--- src/rtl/muldiv_pkg.sv ---
// Shared definitions for the HI/LO multiply/divide controller.
// Holds the controller state encoding, the divider iteration count and the
// bit positions used on the 2-bit MULT/DIV/MFHL/MTHL decode buses.
package muldiv_pkg;

    typedef enum logic [1:0] {
        IDLE     = 2'd0,
        MUL_BUSY = 2'd1,
        DIV_BUSY = 2'd2
    } state_t;

    // One quotient bit per cycle for a 32-bit dividend.
    localparam int DIV_ITER = 32;

    // MULT/DIV buses: [1] = unsigned form, [0] = signed form.
    localparam int OP_U = 1;
    localparam int OP_S = 0;
    // MFHL/MTHL buses: [1] = HI, [0] = LO.
    localparam int OP_HI = 1;
    localparam int OP_LO = 0;

    // Two's-complement negate when neg is set; used both to take operand
    // magnitudes before dividing and to restore signs afterwards.
    function automatic logic [31:0] cond_negate(input logic [31:0] v, input logic neg);
        return neg ? (32'd0 - v) : v;
    endfunction

endpackage

--- src/rtl/div_iter.sv ---
// Unsigned restoring divider, one quotient bit per cycle.
// Ports:
//   clk, rst      clock and synchronous active-high reset
//   start         load a/b and begin a new division (ignored if abort is high)
//   abort         drop any division in progress
//   a, b          dividend and divisor (unsigned magnitudes)
//   q, r          quotient/remainder after the current cycle's iteration
//   done          high in the cycle performing the final iteration, so q/r
//                 carry the finished result and can be captured on that edge
module div_iter
    import muldiv_pkg::*;
(
    input  logic        clk,
    input  logic        rst,
    input  logic        start,
    input  logic        abort,
    input  logic [31:0] a,
    input  logic [31:0] b,
    output logic [31:0] q,
    output logic [31:0] r,
    output logic        done
);

    logic [31:0] rem_q;
    logic [31:0] quo_q;
    logic [31:0] dvs_q;
    logic [5:0]  cnt_q;
    logic        run_q;
    logic [32:0] shifted;
    logic [31:0] diff;
    logic        fits;

    // One restoring step: shift the next dividend bit into the partial
    // remainder and subtract the divisor if it fits. The quotient register
    // doubles as the dividend shifter, so its vacated LSB takes the new
    // quotient bit. The result fits in 32 bits whenever the subtraction is
    // taken, so the low bits of the difference are all that is needed.
    always_comb begin
        shifted = {rem_q, quo_q[31]};
        diff    = shifted[31:0] - dvs_q;
        fits    = (shifted >= {1'b0, dvs_q});
        r       = fits ? diff : shifted[31:0];
        q       = {quo_q[30:0], fits};
        done    = run_q & (cnt_q == 6'(DIV_ITER - 1));
    end

    // Iteration registers: load on start, step while running, and stop
    // after the last iteration or on abort/reset.
    always_ff @(posedge clk) begin
        if (rst || abort) begin
            rem_q <= '0;
            quo_q <= '0;
            dvs_q <= '0;
            cnt_q <= '0;
            run_q <= 1'b0;
        end else if (start) begin
            rem_q <= '0;
            quo_q <= a;
            dvs_q <= b;
            cnt_q <= '0;
            run_q <= 1'b1;
        end else if (run_q) begin
            rem_q <= r;
            quo_q <= q;
            cnt_q <= cnt_q + 6'd1;
            if (done) begin
                run_q <= 1'b0;
            end
        end
    end

endmodule

--- src/rtl/hilo_muldiv_ctrl.sv ---
// HI/LO multiply/divide sequencer for the EX stage.
// Accepts mult/div/mfhi/mflo/mthi/mtlo at issue, runs multiplies and divides
// in the background, owns HI/LO and stalls only HI/LO users that arrive
// while an operation is in flight.
// Ports:
//   clk, rst            clock and synchronous active-high reset
//   issue_valid         EX holds a valid, non-flushed instruction
//   MULT, DIV           [1]=unsigned [0]=signed multiply / divide
//   MFHL, MTHL          [1]=HI [0]=LO move-from / move-to
//   src_a, src_b        rs / rt operands
//   flush               abort in-flight operation, ignore this cycle's issue
//   stall               hold IF..EX this cycle
//   busy                operation in flight
//   hl_rdata            HI or LO selected by MFHL (0 if neither)
//   hi, lo              architectural HI/LO
module hilo_muldiv_ctrl
    import muldiv_pkg::*;
#(
    parameter int MUL_LAT = 2
) (
    input  logic        clk,
    input  logic        rst,
    input  logic        issue_valid,
    input  logic [1:0]  MULT,
    input  logic [1:0]  DIV,
    input  logic [1:0]  MFHL,
    input  logic [1:0]  MTHL,
    input  logic [31:0] src_a,
    input  logic [31:0] src_b,
    input  logic        flush,
    output logic        stall,
    output logic        busy,
    output logic [31:0] hl_rdata,
    output logic [31:0] hi,
    output logic [31:0] lo
);

    state_t      state_q, state_d;
    logic [2:0]  cnt_q;
    logic [32:0] mul_a_q, mul_b_q;
    logic        div_sa_q, div_sb_q, div_zero_q;
    logic        any_op, issue_ok, acc_mul, acc_div;
    logic        mul_last, div_last;
    logic [63:0] ext_a, ext_b, prod;
    logic [31:0] div_q, div_r, quo_fix, rem_fix;
    logic        div_done;

    // Control decode and next-state logic. An instruction is only taken
    // when the unit is idle and not being flushed; any HI/LO instruction
    // arriving while busy is held by stall until the cycle busy drops.
    always_comb begin
        state_d  = state_q;
        busy     = (state_q != IDLE);
        any_op   = |{MULT, DIV, MFHL, MTHL};
        stall    = issue_valid & ~flush & busy & any_op;
        issue_ok = issue_valid & ~flush & ~busy;
        acc_mul  = issue_ok & (|MULT);
        acc_div  = issue_ok & (|DIV);
        mul_last = 1'b0;
        div_last = 1'b0;
        unique case (state_q)
            IDLE: begin
                if (acc_mul) begin
                    state_d = MUL_BUSY;
                end else if (acc_div) begin
                    state_d = DIV_BUSY;
                end
            end
            MUL_BUSY: begin
                if (cnt_q == 3'(MUL_LAT - 1)) begin
                    mul_last = 1'b1;
                    state_d  = IDLE;
                end
            end
            DIV_BUSY: begin
                if (div_done) begin
                    div_last = 1'b1;
                    state_d  = IDLE;
                end
            end
            default: state_d = IDLE;
        endcase
        if (flush) begin
            state_d = IDLE;
        end
    end

    // State register.
    always_ff @(posedge clk) begin
        if (rst) begin
            state_q <= IDLE;
        end else begin
            state_q <= state_d;
        end
    end

    // Multiply latency counter: counts busy cycles so the result is
    // written on the edge ending busy cycle MUL_LAT.
    always_ff @(posedge clk) begin
        if (rst || flush || acc_mul || mul_last) begin
            cnt_q <= '0;
        end else if (state_q == MUL_BUSY) begin
            cnt_q <= cnt_q + 3'd1;
        end
    end

    // Operand capture at acceptance. Multiply operands are held as 33-bit
    // values whose top bit is the sign for mult and zero for multu, so a
    // single signed product covers both forms. Divide keeps only the signs
    // and the divide-by-zero flag; the divider holds the magnitudes.
    always_ff @(posedge clk) begin
        if (rst) begin
            mul_a_q    <= '0;
            mul_b_q    <= '0;
            div_sa_q   <= 1'b0;
            div_sb_q   <= 1'b0;
            div_zero_q <= 1'b0;
        end else begin
            if (acc_mul) begin
                mul_a_q <= {MULT[OP_S] & src_a[31], src_a};
                mul_b_q <= {MULT[OP_S] & src_b[31], src_b};
            end
            if (acc_div) begin
                div_sa_q   <= DIV[OP_S] & src_a[31];
                div_sb_q   <= DIV[OP_S] & src_b[31];
                div_zero_q <= (src_b == 32'd0);
            end
        end
    end

    // Product of the held operands. Extending the 33-bit values to 64 bits
    // and keeping the low 64 product bits gives the exact signed/unsigned
    // result. Operands are stable for the whole busy window, so this path
    // has MUL_LAT cycles to settle before it is written.
    always_comb begin
        ext_a = {{31{mul_a_q[32]}}, mul_a_q};
        ext_b = {{31{mul_b_q[32]}}, mul_b_q};
        prod  = ext_a * ext_b;
    end

    div_iter u_div_iter (
        .clk   (clk),
        .rst   (rst),
        .start (acc_div),
        .abort (flush),
        .a     (cond_negate(src_a, DIV[OP_S] & src_a[31])),
        .b     (cond_negate(src_b, DIV[OP_S] & src_b[31])),
        .q     (div_q),
        .r     (div_r),
        .done  (div_done)
    );

    // Signed divide: quotient negative when operand signs differ,
    // remainder takes the dividend's sign.
    always_comb begin
        quo_fix = cond_negate(div_q, div_sa_q ^ div_sb_q);
        rem_fix = cond_negate(div_r, div_sa_q);
    end

    // HI/LO update. Completions and moves are mutually exclusive because
    // moves are only accepted while idle. A flush on the completion edge
    // suppresses the write, and a zero divisor never writes.
    always_ff @(posedge clk) begin
        if (rst) begin
            hi <= '0;
            lo <= '0;
        end else if (mul_last && !flush) begin
            hi <= prod[63:32];
            lo <= prod[31:0];
        end else if (div_last && !flush && !div_zero_q) begin
            hi <= rem_fix;
            lo <= quo_fix;
        end else begin
            if (issue_ok && MTHL[OP_HI]) begin
                hi <= src_a;
            end
            if (issue_ok && MTHL[OP_LO]) begin
                lo <= src_a;
            end
        end
    end

    // Read port for mfhi/mflo straight from the registers.
    always_comb begin
        hl_rdata = MFHL[OP_HI] ? hi : (MFHL[OP_LO] ? lo : 32'd0);
    end

endmodule
--- config.mk ---
export PLATFORM = ihp-sg13g2
export DESIGN_NAME = hilo_muldiv_ctrl
export DESIGN_NICKNAME = d
export VERILOG_FILES = /design/src/rtl/muldiv_pkg.sv /design/src/rtl/div_iter.sv /design/src/rtl/hilo_muldiv_ctrl.sv
export SDC_FILE = /design/constraint.sdc
export NUM_CORES = 2
export LEC_CHECK = 0
export ABC_AREA = 0
export BUFFER_PORTS_ARGS = -buffer_cell sg13g2_buf_2
export CORE_MARGIN = 22
export CORE_UTILIZATION = 51
export CTS_BUF_LIST = sg13g2_buf_8
export CTS_CLUSTER_DIAMETER = 50
export DETAILED_ROUTE_END_ITERATION = 10
export GPL_TIMING_DRIVEN = 0
export HOLD_SLACK_MARGIN = 0.15
export PLACE_DENSITY = 0.71
export SLEW_MARGIN = 5
export SYNTH_ARGS = -nofsm -noshare
export SYNTH_HDL_FRONTEND = slang
export SYNTH_SLANG_ARGS = --single-unit
--- constraint.sdc ---
create_clock -name clk -period 4.2 [get_ports clk]
set_input_delay 0 -clock clk [delete_from_list [all_inputs] [get_ports clk]]
set_output_delay 0 -clock clk [all_outputs]
set_load 0.1 [all_outputs]
Word-level counts from Yosys, hierarchy flattened
Index checks and enable logic that the tools add are counted.

Multiplexer cells: 27. Bitwise gates (word level): 14. Reduce and logical (&&, ||, !) cells: 22. Magnitude comparators: 1. Add/sub/neg operators: 7. $mul: 1. Eq/ne operators: 7.

Operator list (number): $mux W32 (15); $sub A1 B32 Y32 const A (4); $mul A33 B33 Y64 (1); $ge A33 B32 Y1 (1); $logic_not A32 Y1 (1); $sub A32 B32 Y32 (1); $and A1 B1 Y1 (11); $mux W2 (4); $reduce_or A2 Y1 (4); $reduce_or A8 Y1 (1); $mux W1 (7); $add A6 B1 Y6 const B (1); $eq A6 B5 Y1 const B (1); $pmux W2 S3 (1); $reduce_bool A3 Y1 (2); $logic_and A1 B1 Y1 (5); $ne A2 B2 Y1 const B (2); $reduce_bool A2 Y1 (2); $add A3 B1 Y3 const B (1); $eq A3 B1 Y1 const B (1); $logic_or A1 B1 Y1 (3); $ne A3 B3 Y1 const B (1); $reduce_and A3 Y1 (1); $eq A2 B1 Y1 const B (1); 5 further kinds (7).

Register bits: 241. Bits of input ports: 76. Output and inout port bits: 98. Word-level logic and storage cells: 93.

Depth between registers and ports, before layout
Depth after elaboration: 8. Depth in mapped cells: 44. Gate-level depth less buffers: 29.

Modules after synthesis
From an unflattened synthesis, not the netlist that was laid out.

Cell total of the unflattened synthesis: 12119. Area total of the unflattened synthesis: 136243.2 um^2.

By module, submodules not included: hilo_muldiv_ctrl (sequential area each 6760.5 um^2, area each 122673.5 um^2, cells an instance 11145, instances 1); div_iter (sequential area each 5045.8 um^2, area each 13569.7 um^2, cells an instance 974, instances 1).

Worst setup path before layout
Ideal clock, no wire load.

Path type: register to register. Start point: register mul_a_q[13]. End point: register hi[31]. Period minus slack after synthesis: 4.534 ns. Setup slack: -0.334 ns. Buffers on the path: 12. Stages on the path, launching flop included: 41. Library setup time: 0.126 ns. Data required time: 4.074 ns. Arrival: 4.408 ns. Path through: dfrbpq_1 buf_8 buf_8 buf_8 nand2_1 o21ai_1 buf_2 or2_1 a21oi_1 nor4_1 xor2_1 xnor2_1 xor2_1 buf_2 xnor2_1 xnor2_1 buf_2 xnor2_1 [5 not listed] nor4_1 a22oi_1 buf_4 nand3b_1 a21oi_2 a221oi_1 o21ai_1 buf_4 a221oi_1 buf_4 nor4_2 o21ai_1 buf_2 a221oi_1 buf_2 mux2_1 nand4_1 a21oi_1.

Longest elaborated chain between the ends: 2.

Ends and longest elaborated chain: start, declared (RTL line hilo_muldiv_ctrl.sv:40) `logic [32:0] mul_a_q, mul_b_q;`; start signal, assigned (RTL line hilo_muldiv_ctrl.sv:120) `mul_a_q <= {MULT[OP_S] & src_a[31], src_a};`; $mul A33 B33 Y64 (RTL line hilo_muldiv_ctrl.sv:138) `prod = ext_a * ext_b;`; $mux W32 (RTL line hilo_muldiv_ctrl.sv:167) `end else if (mul_last && !flush) begin`; end signal, assigned (RTL line hilo_muldiv_ctrl.sv:168) `hi <= prod[63:32];`; end signal, assigned (RTL line hilo_muldiv_ctrl.sv:171) `hi <= rem_fix;`; end signal, assigned (RTL line hilo_muldiv_ctrl.sv:175) `hi <= src_a;`; end, declared (RTL line hilo_muldiv_ctrl.sv:34) `output logic [31:0] hi,`.

No other way between the ends. A chain may end at the register's enable or synchronous reset.

Final worst setup path
Start point: register mul_a_q[9]. End point: register lo[24].

Longest elaborated chain between the ends: 2.

Ends and longest elaborated chain: $mul A33 B33 Y64 (RTL line hilo_muldiv_ctrl.sv:138); $mux W32 (RTL line hilo_muldiv_ctrl.sv:167); end signal, assigned (RTL line hilo_muldiv_ctrl.sv:169) `lo <= prod[31:0];`; end signal, assigned (RTL line hilo_muldiv_ctrl.sv:172) `lo <= quo_fix;`; end signal, assigned (RTL line hilo_muldiv_ctrl.sv:178) `lo <= src_a;`; end, declared (RTL line hilo_muldiv_ctrl.sv:35) `output logic [31:0] lo`.

No other way between the ends.

==> flow_summary.json <==
{
  "status": "finished, violations left",
  "violations": "max-fanout violations, negative setup slack",
  "pre_cts_slack_ns": -5.02,
  "fp.dieW_um": 563,
  "drc": 0,
  "rrSetupSlack_ns": -2.30,
  "wirelength_um": 548000,
  "gp_congestion": 0.711,
  "fin_ws_ns": -2.30,
  "fanout_violations": 1,
  "io_buffers": 126,
  "reg2reg_from": "mul_a_q[9]",
  "cts_buffers": 51,
  "wirelength_metal2_um": 200000,
  "fmax_mhz": 154,
  "clockRootBuffer": "buf_8",
  "ys_ff_latch": 241,
  "nFillCells": 14700,
  "htreeDepth": 3,
  "place_area_mm2": 0.145,
  "drt_iter0_markers": 12400,
  "die_h_um": 563,
  "via_count": 101000,
  "yosysWarnings": 1,
  "end_kind": "flip-flop",
  "synthCells": 12300,
  "initial_core_util": 0.512,
  "crit_path_start": "mul_a_q[9]",
  "synth_commonest_cells": "nand2_1 (2072), xnor2_1 (1750), o21ai_1 (1225)",
  "cpMostUsedCell": "buf_1",
  "crit_family": "buffers and inverters",
  "max_stage_delay_ns": 0.39,
  "maxCapViolCount": 0,
  "dp_cells": 13300,
  "wire_per_inst_um": 38.0,
  "ys_seq_area_frac": 0.0858,
  "swShare": 0.365,
  "period_minus_slack_ns": 6.50,
  "synth_top_cell_area_share": 0.185,
  "track_usage": 0.206,
  "synth_most_common_cell": "nand2_1",
  "power.total_mw": 9.72,
  "tap_cells": 0,
  "cts_sinks": 241,
  "hold_viol": 0,
  "period_share": 1.55,
  "seq_power_share": 0.333,
  "ant_nets": 0,
  "grt_max_degree": 9,
  "core_area_mm2": 0.269,
  "rsz0062_at_grt": "yes",
  "critPathKind": "flip-flop to flip-flop",
  "fin_cells": 14400,
  "first_pass_iters": 10,
  "power_frac_clock": 0.194,
  "setup_viol": 62,
  "ys.flop_type": "dfrbpq_1",
  "worstSkewPairLatency_ns": 0.31,
  "min_from": "MTHL[0]",
  "cp_max_fo": 8,
  "finClkSkew_ns": 0.0105,
  "ys_top_cells_by_area": "xnor2_1 (18%), nand2_1 (11%), dfrbpq_1 (8.6%)",
  "hp-class": "primary input to flip-flop",
  "synth_top_cell_by_area": "xnor2_1",
  "wl_metal4_um": 104000,
  "crit_slowest_cell": "xor2_1",
  "cellPowerDensity_mw_per_mm2": 58.4,
  "cts_tree": "done",
  "p_leak_nw": 7640,
  "die_area_mm2": 0.317,
  "clkSlewWorstSetupHoldPaths_ns": 0.04,
  "slew_headroom": 0.604,
  "syn_area_mm2": 0.138,
  "syn_avg_cell_area_um2": 11.1,
  "nets": 14400,
  "syn_to_final_growth_pct": 21.1,
  "grt_pass1_wl_um": 725000,
  "routed-wl-metal3_um": 214000,
  "crit_required_ns": 4.38,
  "p_switching_mw": 3.55,
  "grt_pass1_vias": 86300,
  "rows": 137,
  "grt.overflow.total": 0,
  "ys_types": 39,
  "combPwrFrac": 0.473,
  "internal_power_mw": 6.17,
  "worstPathArrival_ns": 6.68,
  "worstMarginPinSlew_ns": 0.992,
  "hpwl_um": 451000,
  "cp-start-kind": "flip-flop",
  "vias_per_cell": 7.01,
  "antenna_found_initial": 8,
  "ios": 174,
  "drive_above_1_share": 0.135,
  "drv_slew": 0,
  "final_area_mm2": 0.167,
  "cp.buffers_inverters": 37,
  "clock_path_buffers": 3,
  "peakVddDrop_v": 0.00543
}
## cell type report
type | instances | area, um2 | share of cell area
tie | 241 | 1750 | 0.0105
sequential | 241 | 11900 | 0.0712
clock inverter | 24 | 240 | 0.00144
clock buffer | 60 | 1420 | 0.00850
antenna | 5 | 27.2 | 0.000163
inverter | 213 | 1170 | 0.00703
buffer | 1585 | 20900 | 0.126
multi-input combinational | 10300 | 107000 | 0.643
timing repair buffer | 1764 | 22000 | 0.132
## power by group through the flow
stage,clock (mW),combinational (mW),sequential (mW)
3_5_place_dp,0,3.71,3.26
3_3_place_gp,0,3.44,3.26
4_1_cts,1.86,4.05,3.23
5_1_grt,1.96,4.77,3.24
2_1_floorplan,0,2.36,3.32
6_report,1.89,4.60,3.24
## layer usage
metal   up-vias  part of all wire  track usage
Metal1    44400                 -            -
Metal2    45100              0.37        0.424
Metal3     9613              0.39        0.308
Metal4     1743              0.19       0.0772
Metal5        -             0.055       0.0281
## cells by family (layout without fill, tap and decap cells)
| kind of cell | count (synthesis) | count (layout) | synth area share |
|---|---|---|---|
| buf+inv | 1843 | 3646 | 0.147 |
| simple gates | 5032 | 5032 | 0.306 |
| compound gates | 2757 | 2757 | 0.198 |
| xor+xnor | 2400 | 2400 | 0.253 |
| mux | 75 | 75 | 0.0100 |
| other cells | 1 | 246 | 0.0000528 |
| flops | 241 | 241 | 0.0858 |
## cell usage in the layout (no fill, tap or decap), drive strengths merged, types with 249 or more instances in the layout
| cell | netlist | layout |
|---|---|---|
| a21o | 299 | 299 |
| a21oi | 799 | 799 |
| a22oi | 340 | 340 |
| and2 | 304 | 304 |
| buf | 1630 | 3339 |
| nand2 | 2087 | 2087 |
| nand3 | 249 | 249 |
| nand4 | 294 | 294 |
| nor2 | 880 | 880 |
| nor3 | 250 | 250 |
| o21ai | 1225 | 1225 |
| or2 | 270 | 270 |
| xnor2 | 1750 | 1750 |
| xor2 | 650 | 650 |
## per-stage QoR
stage               hold slack, ns  setup TNS (ns)   util
floorplan                    0.106           -1.02      -
global placement             0.202         -121.50  0.524
detailed placement           0.204         -215.46  0.540
CTS                          0.153          -84.48  0.581
global route                 0.223         -102.36  0.620
finish                       0.210          -90.39  0.620
## sequential cells by signal (all words and copies together) (netlist names), 2 cells and up
signal            cells
u_div_iter.dvs_q     32
state_q               2
mul_a_q              33
u_div_iter.cnt_q      6
u_div_iter.rem_q     32
mul_b_q              33
u_div_iter.quo_q     32
cnt_q                 3
lo                   32
hi                   32
## final timing paths
kind                            endpoint  depth (start not counted)
worst min register to register    hi[23]                          2
worst min-delay path               lo[6]                          6
worst max register to register    lo[24]                         55
worst max-delay path              lo[24]                         55
## repair_timing
| action | in CTS | in global routing |
|---|---|---|
| setup buffers | 451 | 524 |
| hold buffers | 70 | 0 |
| pin swaps | 337 | 564 |
| endpoints found under the setup margin | 68 | 73 |
| resized for setup | 918 | 782 |
| hold endpoints to repair | 143 | 0 |
## tightest hold or removal path, cell delays in order
cell and delay (ns):
buf_2 0.07, nand2_1 0.03, buf_1 0.14, a221oi_1 0.15, a21oi_1 0.05, nor2_1 0.03
Note: power is estimated with default switching activity, not from simulation.
